==> src/rtl/hp35_word_timer.sv <==
// Word timer and serial-bus master: 56-bit-time word counter, SYNC window, address out on Ia, instruction in on Is.
// Latency: sync/word_start/ia decode the registered bit_time combinationally; instr/instr_valid update on the edge leaving the last SYNC bit.
// Backpressure: none; free-running at one bit per clk, with addr_load/is_in sampled every edge.
//
// Ports:
//   clk, reset       bit-time clock; synchronous active-high reset
//   addr_in/addr_load next ROM address and its capture strobe (last load before a word boundary wins)
//   is_in            serial instruction from the ROM, LSB first, sampled while sync is high
//   bit_time         registered bit-time counter, 0..WORD_BITS-1
//   sync, word_start SYNC window and start-of-word decodes
//   ia               serial address, LSB first, inside the address window
//   instr            last complete instruction word; instr_valid pulses one cycle when it updates
module hp35_word_timer #(
    parameter int WORD_BITS  = 56,
    parameter int SYNC_START = 45,
    parameter int SYNC_LEN   = 10,
    parameter int ADDR_START = 19,
    parameter int ADDR_BITS  = 8
) (
    input  logic                 clk,
    input  logic                 reset,
    input  logic [ADDR_BITS-1:0] addr_in,
    input  logic                 addr_load,
    input  logic                 is_in,
    output logic [5:0]           bit_time,
    output logic                 sync,
    output logic                 word_start,
    output logic                 ia,
    output logic [SYNC_LEN-1:0]  instr,
    output logic                 instr_valid
);

    // Window bounds are held one bit wider than bit_time so an end bound
    // equal to WORD_BITS (e.g. 56 or 64) does not wrap to zero.
    localparam logic [6:0] LAST_BT   = 7'(WORD_BITS - 1);
    localparam logic [6:0] SYNC_LO   = 7'(SYNC_START);
    localparam logic [6:0] SYNC_HI   = 7'(SYNC_START + SYNC_LEN);
    localparam logic [6:0] SYNC_LAST = 7'(SYNC_START + SYNC_LEN - 1);
    localparam logic [6:0] ADDR_LO   = 7'(ADDR_START);
    localparam logic [6:0] ADDR_HI   = 7'(ADDR_START + ADDR_BITS);

    if (WORD_BITS < 2 || WORD_BITS > 64 || SYNC_LEN < 2 || ADDR_BITS < 2 ||
        SYNC_START < 0 || ADDR_START < 0 ||
        SYNC_START + SYNC_LEN > WORD_BITS || ADDR_START + ADDR_BITS > WORD_BITS ||
        !((ADDR_START + ADDR_BITS <= SYNC_START) || (SYNC_START + SYNC_LEN <= ADDR_START)))
    begin : g_bad_params
        $error("hp35_word_timer: address and SYNC windows must fit in the word and not overlap");
    end

    logic [6:0]           bt_ext;
    logic                 in_sync_win;
    logic                 in_addr_win;
    logic                 at_wrap;
    logic                 at_sync_last;
    logic [ADDR_BITS-1:0] pending;
    logic [ADDR_BITS-1:0] addr_sr;
    logic [SYNC_LEN-1:0]  ishift;

    assign bt_ext       = {1'b0, bit_time};
    assign in_sync_win  = (bt_ext >= SYNC_LO) && (bt_ext < SYNC_HI);
    assign in_addr_win  = (bt_ext >= ADDR_LO) && (bt_ext < ADDR_HI);
    assign at_wrap      = (bt_ext == LAST_BT);
    assign at_sync_last = (bt_ext == SYNC_LAST);

    // Outputs are forced to their idle values while reset is asserted, so a
    // reset mid-word silences Ia and SYNC in the same cycle.
    assign sync       = !reset && in_sync_win;
    assign word_start = reset || (bit_time == 6'd0);
    // The address register shifts right once per window bit, so bit 0 always
    // holds the bit for the current bit time.
    assign ia         = !reset && in_addr_win && addr_sr[0];

    always_ff @(posedge clk) begin
        if (reset) begin
            bit_time    <= '0;
            pending     <= '0;
            addr_sr     <= '0;
            ishift      <= '0;
            instr       <= '0;
            instr_valid <= 1'b0;
        end else begin
            bit_time <= at_wrap ? 6'd0 : bit_time + 6'd1;

            if (addr_load) begin
                pending <= addr_in;
            end

            // The word in flight is frozen at the boundary; a load on the
            // boundary edge itself bypasses the pending register.
            if (at_wrap) begin
                addr_sr <= addr_load ? addr_in : pending;
            end else if (in_addr_win) begin
                addr_sr <= {1'b0, addr_sr[ADDR_BITS-1:1]};
            end

            // LSB first: after SYNC_LEN right shifts the first sampled bit sits in bit 0.
            if (in_sync_win) begin
                ishift <= {is_in, ishift[SYNC_LEN-1:1]};
            end

            instr_valid <= 1'b0;
            if (at_sync_last) begin
                instr       <= {is_in, ishift[SYNC_LEN-1:1]};
                instr_valid <= 1'b1;
            end
        end
    end

endmodule
==> config.mk <==
export PLATFORM = asap7
export DESIGN_NAME = hp35_word_timer
export DESIGN_NICKNAME = d
export VERILOG_FILES = /design/src/rtl/hp35_word_timer.sv
export SDC_FILE = /design/constraint.sdc
export NUM_CORES = 1
export LEC_CHECK = 0
export BUFFER_PORTS_ARGS = -buffer_cell BUFx2_ASAP7_75t_R
export CORE_ASPECT_RATIO = 1.1
export CORE_MARGIN = 3
export CORE_UTILIZATION = 45
export CORNER = WC
export CTS_CLUSTER_SIZE = 28
export DETAILED_ROUTE_END_ITERATION = 8
export PLACE_DENSITY = 0.8
export SLEW_MARGIN = 15
export SYNTH_ARGS = -nofsm -noshare
export SYNTH_HDL_FRONTEND = slang
export SYNTH_SLANG_ARGS = --single-unit
==> constraint.sdc <==
# times in ps, capacitances in fF
create_clock -name clk -period 455 [get_ports clk]
set_clock_uncertainty 20 [all_clocks]
set_input_delay 22.75 -clock clk [delete_from_list [all_inputs] [get_ports clk]]
set_output_delay 22.75 -clock clk [all_outputs]
set_load 1 [all_outputs]
# == Word level (Yosys, flattened, before mapping) ==
# Cells that the tools add are included.
# totals
reg_bits,43
latch_bits,0
mem_bits_rw,0
mem_bits_ro,0
elab_cells,27
n_memories,0
# classes
addsub,1
n_mul,0
div,0
n_lt_le_gt_ge,4
n_eq_ne,2
shifts,0
muxes,4
bitwise,0
n_reduce_logical,10
# op_table
cell,n
$mux 8,3
$eq 6x6->1 const B,2
$add 6x1->6 const B,1
$ge 6x5->1 const B,1
$ge 6x6->1 const B,1
$logic_not 6->1,1
$lt 6x5->1 const B,1
$lt 6x6->1 const B,1
$logic_and 1x1->1,5
$reduce_bool 2->1,1
$reduce_or 2->1,1
$logic_not 1->1,1
$logic_or 1x1->1,1
$mux 1,1

# == Longest topological paths before layout ==
# Gate-level depths: netlist (run 1).
# depth
ltp_word,4
depth_mapped,9

# == Least setup slack after synthesis (run 1) ==
# Ideal clock, no wire load.
# synth_timing
kind,register -> register
startpoint,register bit_time[1]
endpoint,register addr_sr[4]
setup_ps,26.8
arrival_ps,402.7
required_time_ps,408.2
path_slack_ps,5.5
path_stages_with_launch,10
path_buffers,4
synth_period_minus_slack_ps,449.5
path_cell_list,DFFHQNx1 -> BUFx6f -> OR2x2 -> OR4x1 -> OA211x2 -> BUFx6f -> BUFx12f -> NAND2x1 -> OA211x2 -> BUFx6f
# synth_via
elab_chain_cells,3
elab_cells_between_ends,6
# synth_rtl
element,line,rtl
from (decl),25,"output logic [5:0] bit_time,"
from (signal assigned),82,bit_time <= at_wrap ? 6'd0 : bit_time + 6'd1;
$ge 6x5->1 or $lt 6x5->1 (tied branches),61,assign in_addr_win = (bt_ext >= ADDR_LO) && (bt_ext < ADDR_HI);
$logic_and 1x1->1,61,
$reduce_bool 2->1 (no source line),n/a,
to (signal assigned),91,addr_sr <= addr_load ? addr_in : pending;
to (signal assigned),93,"addr_sr <= {1'b0, addr_sr[ADDR_BITS-1:1]};"
to (decl),56,logic [ADDR_BITS-1:0] addr_sr;
# Parallel ways exist; a longest one is shown, timed or not.
# A chain may end at the register's enable or synchronous reset.

# == Worst setup path in the final report (run 1) ==
# layout_timing
startpoint,register bit_time[0]
endpoint,output port ia
# layout_via
elab_chain_cells,4
elab_cells_between_ends,5
# layout_rtl
element,line,rtl
$ge 6x5->1 or $lt 6x5->1 (tied branches),61,
$logic_and 1x1->1 *,61,
$logic_and 1x1->1 * (2 in a row),71,assign ia = !reset && in_addr_win && addr_sr[0];
to (decl),28,"output logic ia,"
# Every way passes the cells marked *; elsewhere a longest branch is shown, timed or not.

==> impl_metrics.py, run 1 <==
metrics = {
    "pwr": {
        "power_mw": 0.142,
        "p_leak_nw": 479,
        "peakVddDrop_mv": 1.12,
        "p_per_area_nw_per_um2": 4050,
    },
    "placed_design": {
        "port_buffers": 31,
        "dp_hpwl_microns": 399,
        "place.gp.congestion": 0.525,
    },
    "floorplanning": {
        "dieArea_sq_um": 206,
        "core_sq_um": 66.4,
        "rows": 31,
        "die_w_microns": 14.0,
        "ios": 32,
        "start_util": 0.473,
        "die_y_microns": 14.8,
    },
    "sta": {
        "worst_pin_slew_ps": 155,
        "timing.fmax_ghz": 2.17,
        "setup_violations": 1,
        "slew_viol_final": 0,
        "rsz0062_at_grt": "yes",
        "fin_crit_sh": 1.01,
        "max_slew_margin": 0.517,
        "hold_viol_final": 0,
        "setup_ws_ps": -6.35,
        "min_period_ps": 461,
        "holdWs_ps": 15.4,
    },
    "clocking": {
        "cts_tree": "done",
        "cts_sinks": 42,
        "cts-buffers-inserted": 5,
        "cts.path.max_buffers": 2,
        "clk_latency_ps": 78,
        "cts-root-buf": "BUFx2",
        "h-tree-depth": 2,
        "clkTransAtPathRegs_ps": 51,
    },
    "synth": {
        "synth_top_cell_area_share": 0.389,
        "syn_area_sq_um": 31.4,
        "synth_area_per_cell_sq_um": 0.123,
        "synth_cell_types": 24,
        "ys_warn_count": 1,
        "syn_nets": 268,
        "netlist_instances": 256,
        "synth_area_leaders": "DFFHQNx1 (39%), OA211x2 (10%), NAND2x1 (8.1%)",
        "yosysTopAreaCell": "DFFHQNx1",
        "synth-seq-cells": 42,
        "ys_seq_area_frac": 0.389,
    },
    "drt": {
        "wire_per_inst_microns": 1.61,
        "route.vias.total": 2075,
        "via_per_inst": 5.81,
        "drt_first_pass_iters": 3,
        "wl_microns": 575,
        "route.detailed.drc": 0,
        "drt.antenna.violating_nets": 0,
        "drt-initial-drc-count": 62,
    },
    "critical_path": {
        "crit_path_start_kind": "flop",
        "crit_top_cell": "OR3x1",
        "cp_slowest_stage_delay_ps": 110,
        "crit_slowest_cell": "DFFHQNx1",
        "worstPathCellList": "OAI21x1 -> XNOR2x2 -> OR3x1 -> OR3x1 -> INVx1 -> BUFx3",
        "path_class": "flop to output pin",
        "endpoint_kind": "output pin",
        "cp.required_ps": 412,
        "cp_top_family": "flip-flops",
        "crit_arrival_ps": 419,
        "worstPathMaxFanout": 5,
        "crit_buf_inv": 2,
    },
    "run": {
        "max-cap-violations": 0,
    },
    "layout": {
        "multi_input_area_sq_um": 13.0,
        "nFillCells": 343,
        "final-seq-area_sq_um": 12.2,
        "synthToLayoutAreaGrowth_pct": 11.6,
        "antenna_cells": 0,
        "drive_gt1_frac": 0.451,
        "fin_nets": 308,
    },
    "outcome": {
        "violations": "negative setup slack",
        "status": "finished, violations left",
    },
    "global_route": {
        "grt_overflow": 0,
        "grt_first_pass_wirelength_microns": 896,
        "grt_max_degree": 19,
        "grt_usage": 0.0334,
        "grt_pass1_vias": 1994,
    },
    "hold_path": {
        "min_path_type": "input port to flop",
    },
}
-- per-layer routing --
metal  global-route usage  part of all wire  up-vias  wire, microns
M1                      -                 -      876              -
M2                 0.0617              0.38     1101            217
M3                 0.0668              0.48       73            275
M4                 0.0210             0.087       25             50
M5                 0.0136             0.056        0             32
M6                      0                 0        0              0
M7                      0                 0        -              0
-- flip-flops by register name, indices dropped and copies added (netlist names) --
name	count
addr_sr	8
instr_valid	1
ishift	9
instr	10
bit_time	6
pending	8
-- cells in the final DEF, fill, tap and decap left out --
master | netlist | layout
INVx2 | 3 | 3
OR2x2 | 1 | 1
AND3x1 | 4 | 4
AO21x1 | 14 | 14
OA21x2 | 7 | 7
BUFx3 | 3 | 6
OA211x2 | 28 | 29
OR3x1 | 17 | 17
BUFx2 | 28 | 76
XNOR2x2 | 2 | 2
XOR2x2 | 1 | 1
AND4x1 | 2 | 2
OR4x1 | 3 | 3
NOR3x1 | 1 | 1
AOI21x1 | 1 | 1
AND2x2 | 4 | 4
INVx1 | 33 | 33
DFFHQNx1 | 42 | 42
NOR2x2 | 0 | 1
BUFx6f | 11 | 1
OAI21x1 | 1 | 1
BUFx4f | 3 | 2
NAND2x1 | 29 | 29
NOR2x1 | 16 | 15
-- final timing paths --
kind                    start  slack [ps]  cells after the start     endpoint
setup reg to reg  bit_time[1]           7                      6   addr_sr[4]
setup / recovery  bit_time[0]          -6                      6           ia
hold / removal          reset          15                      4  bit_time[4]
hold reg to reg      instr[0]          94                      2     instr[0]
-- power breakdown --
| part | leakage (nW) | switching (mW) | internal [mW] |
|---|---|---|---|
| logic | 365 | 0.00778 | 0.00911 |
| clock network | 6.60 | 0.0247 | 0.0120 |
| registers | 108 | 0.00100 | 0.0869 |
| total | 479 | 0.0335 | 0.108 |
-- synthesized netlist by cell type --
| cell type | number |
|---|---|
| DFFHQNx1 | 42 |
| INVx1 | 33 |
| NAND2x1 | 29 |
| BUFx2 | 28 |
| OA211x2 | 28 |
| OR3x1 | 17 |
| NOR2x1 | 16 |
| AO21x1 | 14 |
| BUFx6f | 11 |
| OA21x2 | 7 |
| AND2x2 | 4 |
| AND3x1 | 4 |
| BUFx3 | 3 |
| BUFx4f | 3 |
| INVx2 | 3 |
| OR4x1 | 3 |
| AND4x1 | 2 |
| BUFx12f | 2 |
| XNOR2x2 | 2 |
| AOI21x1 | 1 |
| NOR3x1 | 1 |
| OAI21x1 | 1 |
| OR2x2 | 1 |
| XOR2x2 | 1 |
-- repair_timing --
| item | in CTS | in global routing |
|---|---|---|
| endpoints found under the hold margin | 11 | 0 |
| pin swaps | 6 | 8 |
| setup buffers | 9 | 4 |
| cloned | 0 | 1 |
| hold buffers | 24 | 0 |
| resized for setup | 5 | 8 |
| endpoints found under the setup margin | 2 | 18 |
-- logic make-up after synthesis --
| kind of cell | synth area share |
|---|---|
| buffers and inverters | 0.204 |
| AND/OR/NAND/NOR | 0.219 |
| AO/OA/AOI/OAI | 0.173 |
| flip-flops | 0.389 |
| XOR/XNOR | 0.0153 |
-- final cells by class --
cell class / count / area share
timing repair buffer: 79 / 0.170
inverter: 36 / 0.0461
tap: 62 / 0.0515
multi-input combinational: 132 / 0.370
clock buffer: 6 / 0.0137
sequential: 42 / 0.349
-- through the flow --
stage	util	area, sq um	std cells	setup TNS (ps)	setup slack [ps]
final	0.528	35.1	357	-6.35	-6.35
after global routing	0.528	35.1	357	-33.3	-23.6
after CTS	0.522	34.7	353	-55.6	-17.5
after detailed placement	0.476	31.6	314	0	26.4
after global placement	0.476	31.6	314	0	33.7
after floorplan	-	31.4	256	0	5.47
-- worst reg2reg max path, delay by kind of cell, from the launching register on --
family	cells	stage delay (ps)
DFF	1	111
and+or+nand+nor	3	128
buffers and inverters	1	45
AOI/OAI and AO/OA	2	125
Power figures use the tool's default switching activity.
==> run 2: changes to the inputs <==
Settings changed: CELL_PAD_IN_SITES_DETAIL_PLACEMENT from default to 1, CELL_PAD_IN_SITES_GLOBAL_PLACEMENT from default to 1, CORE_UTILIZATION 45 to 41, PLACE_DENSITY 0.8 to 0.89.
==> impl_metrics.py, run 2 (synthesized netlist as in run 1, its figures left out) <==
metrics = {
    "outcome": {
        "status": "finished, violations left",
        "violations": "negative setup slack",
    },
    "layout": {
        "largest_reg_flops": 10,
        "stdcell_area_sq_um": 35.1,
        "final_util": 0.474,
        "synthToLayoutAreaGrowth_pct": 11.6,
        "drive_gt1_frac": 0.443,
        "final_cell_mix": "BUFx2 (72), DFFHQNx1 (41), INVx1 (33)",
        "top_register": "instr",
        "antenna_cells": 0,
        "nFillCells": 507,
        "final_cells": 355,
        "fin_nets": 301,
        "final_common_cell": "BUFx2",
        "largestRegisters": "instr: 10 flops, ishift: 9 flops",
    },
    "drt": {
        "wl_microns": 646,
        "drt-initial-drc-count": 62,
        "wire_per_inst_microns": 1.82,
        "via_per_inst": 5.89,
        "route.vias.total": 2090,
        "drt_first_pass_iters": 3,
        "route.detailed.drc": 0,
        "drt.antenna.violating_nets": 0,
    },
    "pwr": {
        "peakVddDrop_mv": 1.22,
        "p_per_area_nw_per_um2": 4540,
        "power_mw": 0.159,
        "p_leak_nw": 478,
    },
    "sta": {
        "rsz0062_at_grt": "yes",
        "setup_ws_ps": -17.4,
        "max_slew_margin": 0.625,
        "timing.fmax_ghz": 2.12,
        "fin_crit_sh": 1.04,
        "setup_violations": 8,
        "slew_viol_final": 0,
        "worst_pin_slew_ps": 120,
        "hold_viol_final": 0,
        "tns_ps": -31.4,
        "holdWs_ps": 0.594,
        "min_period_ps": 472,
    },
    "clocking": {
        "cts_sinks": 42,
        "cts_tree": "done",
        "clkTransAtPathRegs_ps": 59,
        "h-tree-depth": 2,
        "cts-buffers-inserted": 5,
        "cts-root-buf": "BUFx2",
        "clk_latency_ps": 80,
        "cts.path.max_buffers": 2,
    },
    "critical_path": {
        "crit_slowest_cell": "DFFHQNx1",
        "endpoint_kind": "output pin",
        "cp.required_ps": 412,
        "worstPathCellList": "OAI21x1 -> XNOR2x2 -> OR3x1 -> OR3x1 -> INVx1 -> BUFx3",
        "path_class": "flop to output pin",
        "crit_top_cell": "OR3x1",
        "cp_slowest_stage_delay_ps": 117,
        "crit_path_start_kind": "flop",
        "worstPathMaxFanout": 5,
        "crit_arrival_ps": 430,
    },
    "placed_design": {
        "dp_cells": 318,
        "place.gp.congestion": 0.512,
        "port_buffers": 31,
        "pre_cts_ws_ps": 21.5,
        "place_area_sq_um": 31.8,
        "dp_hpwl_microns": 445,
    },
    "global_route": {
        "grt_overflow": 0,
        "grt_first_pass_wirelength_microns": 981,
        "grt_pass1_vias": 2091,
        "grt_usage": 0.0345,
        "grt_max_degree": 20,
    },
    "floorplanning": {
        "rows": 33,
        "ios": 32,
        "die_w_microns": 14.4,
        "core_sq_um": 74.1,
        "dieArea_sq_um": 218,
        "die_y_microns": 15.2,
        "start_util": 0.424,
    },
    "run": {
        "max-cap-violations": 0,
    },
    "hold_path": {
        "min_path_type": "input port to flop",
    },
}
[run 2: what timing repair did]
| action | in CTS | in global routing |
|---|---|---|
| resized for setup | 3 | 6 |
| gates cloned | 0 | 1 |
| endpoints found under the setup margin | 2 | 10 |
| endpoints found under the hold margin | 11 | 0 |
| hold buffers | 19 | 0 |
| setup buffers | 8 | 3 |
| pin swaps | 6 | 8 |
[run 2: layout make-up]
cell class | instances | area, sq um | area share
Multi-Input combinational cell | 132 | 13.0 | 0.370
Inverter | 36 | 1.62 | 0.0461
Timing Repair Buffer | 72 | 5.45 | 0.155
Sequential cell | 42 | 12.3 | 0.349
Clock buffer | 7 | 0.875 | 0.0249
Tap cell | 66 | 1.92 | 0.0548
[run 2: worst max-delay path: cells and delay by family, from the launching register on]
family / cells / cell delay (ps)
flip-flops: 1 / 117
AND/OR/NAND/NOR: 2 / 93
XOR/XNOR: 1 / 60
buffers and inverters: 2 / 40
AO/OA/AOI/OAI: 1 / 39
[run 2: path summary, 6_finish.rpt]
| check | from | end | slack (ps) | cells past startpoint |
|---|---|---|---|---|
| max | bit_time[0] | ia | -17 | 6 |
| min | addr_load | pending[2] | 0.6 | 3 |
| max reg2reg | bit_time[1] | addr_sr[5] | -7 | 6 |
| min reg2reg | pending[2] | pending[2] | 79 | 2 |
[run 2: per-layer routing]
metal / wire length [microns] / track usage / up-vias
M4: 51 / 0.0180 / 25
M3: 328 / 0.0720 / 73
M6: 0 / 0 / 0
M7: 0 / 0 / -
M1: - / - / 863
M5: 31 / 0.0140 / 0
M2: 234 / 0.0631 / 1129
[run 2: power by group]
part	total, mW	switching [mW]	internal, mW	leakage, nW
Clock	0.0548	0.0271	0.0277	15.6
Combinational	0.0162	0.00755	0.00828	354
Sequential	0.0882	0.00112	0.0870	108
Total	0.159	0.0358	0.123	478
==> run 3: changes to the inputs <==
Settings changed: TNS_END_PERCENT from default to 30.
==> impl_metrics.py, run 3 (synthesized netlist as in run 1, its figures left out) <==
metrics = {
    "outcome": {
        "status": "finished, violations left",
        "violations": "negative setup slack",
    },
    "sta": {
        "hold_viol_final": 0,
        "rsz0062_at_grt": "yes",
        "slew_viol_final": 0,
        "setup_ws_ps": -17.6,
        "setup_violations": 8,
        "min_period_ps": 473,
        "max_slew_margin": 0.623,
        "worst_pin_slew_ps": 120,
        "fin_crit_sh": 1.04,
        "timing.fmax_ghz": 2.12,
    },
    "layout": {
        "final_util": 0.476,
        "largestRegisters": "instr: 10 flops, ishift: 9 flops",
        "nFillCells": 506,
        "largest_reg_flops": 10,
        "top_register": "instr",
        "final_cell_mix": "BUFx2 (71), DFFHQNx1 (41), INVx1 (33)",
        "synthToLayoutAreaGrowth_pct": 12.1,
        "antenna_cells": 0,
        "fin_nets": 302,
        "final_common_cell": "BUFx2",
        "drive_gt1_frac": 0.445,
        "stdcell_area_sq_um": 35.3,
    },
    "critical_path": {
        "worstPathMaxFanout": 5,
        "critPathLaunch": "bit_time[0]",
        "cp.required_ps": 412,
        "reg2reg_from": "bit_time[1]",
        "endpoint_kind": "output pin",
        "path_class": "flop to output pin",
        "crit_path_start_kind": "flop",
        "crit_arrival_ps": 430,
    },
    "clocking": {
        "cts_sinks": 42,
        "cts-buffers-inserted": 5,
        "clk_latency_ps": 80,
        "cts-root-buf": "BUFx2",
        "cts.path.max_buffers": 2,
        "h-tree-depth": 2,
        "cts_tree": "done",
        "clkTransAtPathRegs_ps": 59,
    },
    "global_route": {
        "grt_usage": 0.0345,
        "grt_overflow": 0,
        "grt_max_degree": 20,
        "grt_first_pass_wirelength_microns": 981,
        "grt_pass1_vias": 2091,
    },
    "run": {
        "max-cap-violations": 0,
    },
    "drt": {
        "drt-initial-drc-count": 61,
        "wl_microns": 647,
        "route.vias.total": 2090,
        "drt_first_pass_iters": 3,
        "via_per_inst": 5.87,
        "route.detailed.drc": 0,
        "drt.antenna.violating_nets": 0,
        "wire_per_inst_microns": 1.82,
    },
    "floorplanning": {
        "dieArea_sq_um": 218,
        "rows": 33,
        "start_util": 0.424,
        "ios": 32,
        "die_y_microns": 15.2,
        "die_w_microns": 14.4,
        "core_sq_um": 74.1,
    },
    "placed_design": {
        "dp_hpwl_microns": 445,
        "place_area_sq_um": 31.8,
        "place.gp.congestion": 0.512,
        "pre_cts_ws_ps": 21.5,
        "port_buffers": 31,
    },
    "pwr": {
        "power_switching_share": 0.225,
        "power_mw": 0.160,
        "p_sw_mw": 0.0360,
        "seqPwrFrac": 0.552,
        "combPwrFrac": 0.105,
        "p_leak_nw": 482,
        "peakVddDrop_mv": 1.22,
        "p_clk_frac": 0.343,
        "p_per_area_nw_per_um2": 4540,
        "p_int_mw": 0.124,
    },
    "hold_path": {
        "hp-start": "addr_load",
        "min_path_type": "input port to flop",
    },
}
-- run 3: cell types whose count changed in the layout (fill, tap and decap cells not counted) --
cell	delta
BUFx6f	+1
BUFx2	-1
BUFx3	+1
-- run 3: worst max-delay path, cell delays in order, from the launching register on --
cell      delay, ps
DFFHQNx1        117
OAI21x1          39
XNOR2x2          60
OR3x1            47
OR3x1            46
INVx1            15
BUFx3            25
-- run 3: final cells by class --
| type | count | area, sq um | share of cell area |
|---|---|---|---|
| inverters | 36 | 1.62 | 0.0459 |
| well taps | 66 | 1.92 | 0.0546 |
| clock buffers | 7 | 0.875 | 0.0248 |
| flip-flops and latches | 42 | 12.3 | 0.348 |
| repair buffers | 73 | 5.61 | 0.159 |
| multi-input cells | 132 | 13.0 | 0.368 |
-- run 3: final timing paths --
check / endpoint / slack (ps) / depth (start not counted)
worst max-delay path: ia / -18 / 6
worst max register to register: addr_sr[5] / -7 / 6
worst min register to register: pending[2] / 79 / 2
worst min-delay path: pending[2] / 0.6 / 3
-- run 3: timing repair --
item,CTS,global route
pin swaps,6,9
setup buffers,8,3
cloned,0,1
hold buffers,19,0
hold endpoints to repair,11,0
gates resized for setup,3,9
endpoints found under the setup margin,2,10
-- run 3: through the flow --
| step | std cells | TNS, ps | hold slack [ps] |
|---|---|---|---|
| global placement | 318 | 0 | 61.1 |
| finish | 356 | -37.3 | 0.571 |
| floorplan | 256 | 0 | 37.2 |
| CTS | 352 | -109 | 0.262 |
| global route | 356 | -148 | 1.95 |
| detailed placement | 318 | 0 | 62.6 |
-- run 3: layer usage --
| layer | track usage | wire, microns | vias to the layer above |
|---|---|---|---|
| M7 | 0 | 0 | - |
| M6 | 0 | 0 | 0 |
| M5 | 0.0140 | 31 | 0 |
| M4 | 0.0180 | 51 | 25 |
| M3 | 0.0720 | 330 | 75 |
| M2 | 0.0631 | 233 | 1125 |
| M1 | - | - | 865 |
-- run 3: power groups by stage --
stage	registers [mW]	clock network [mW]	logic [mW]
6_report	0.0882	0.0549	0.0169
5_1_grt	0.0884	0.0577	0.0178
4_1_cts	0.0882	0.0552	0.0159
3_5_place_dp	0.0921	0	0.0126
3_3_place_gp	0.0920	0	0.0126
2_1_floorplan	0.0913	0	0.0112
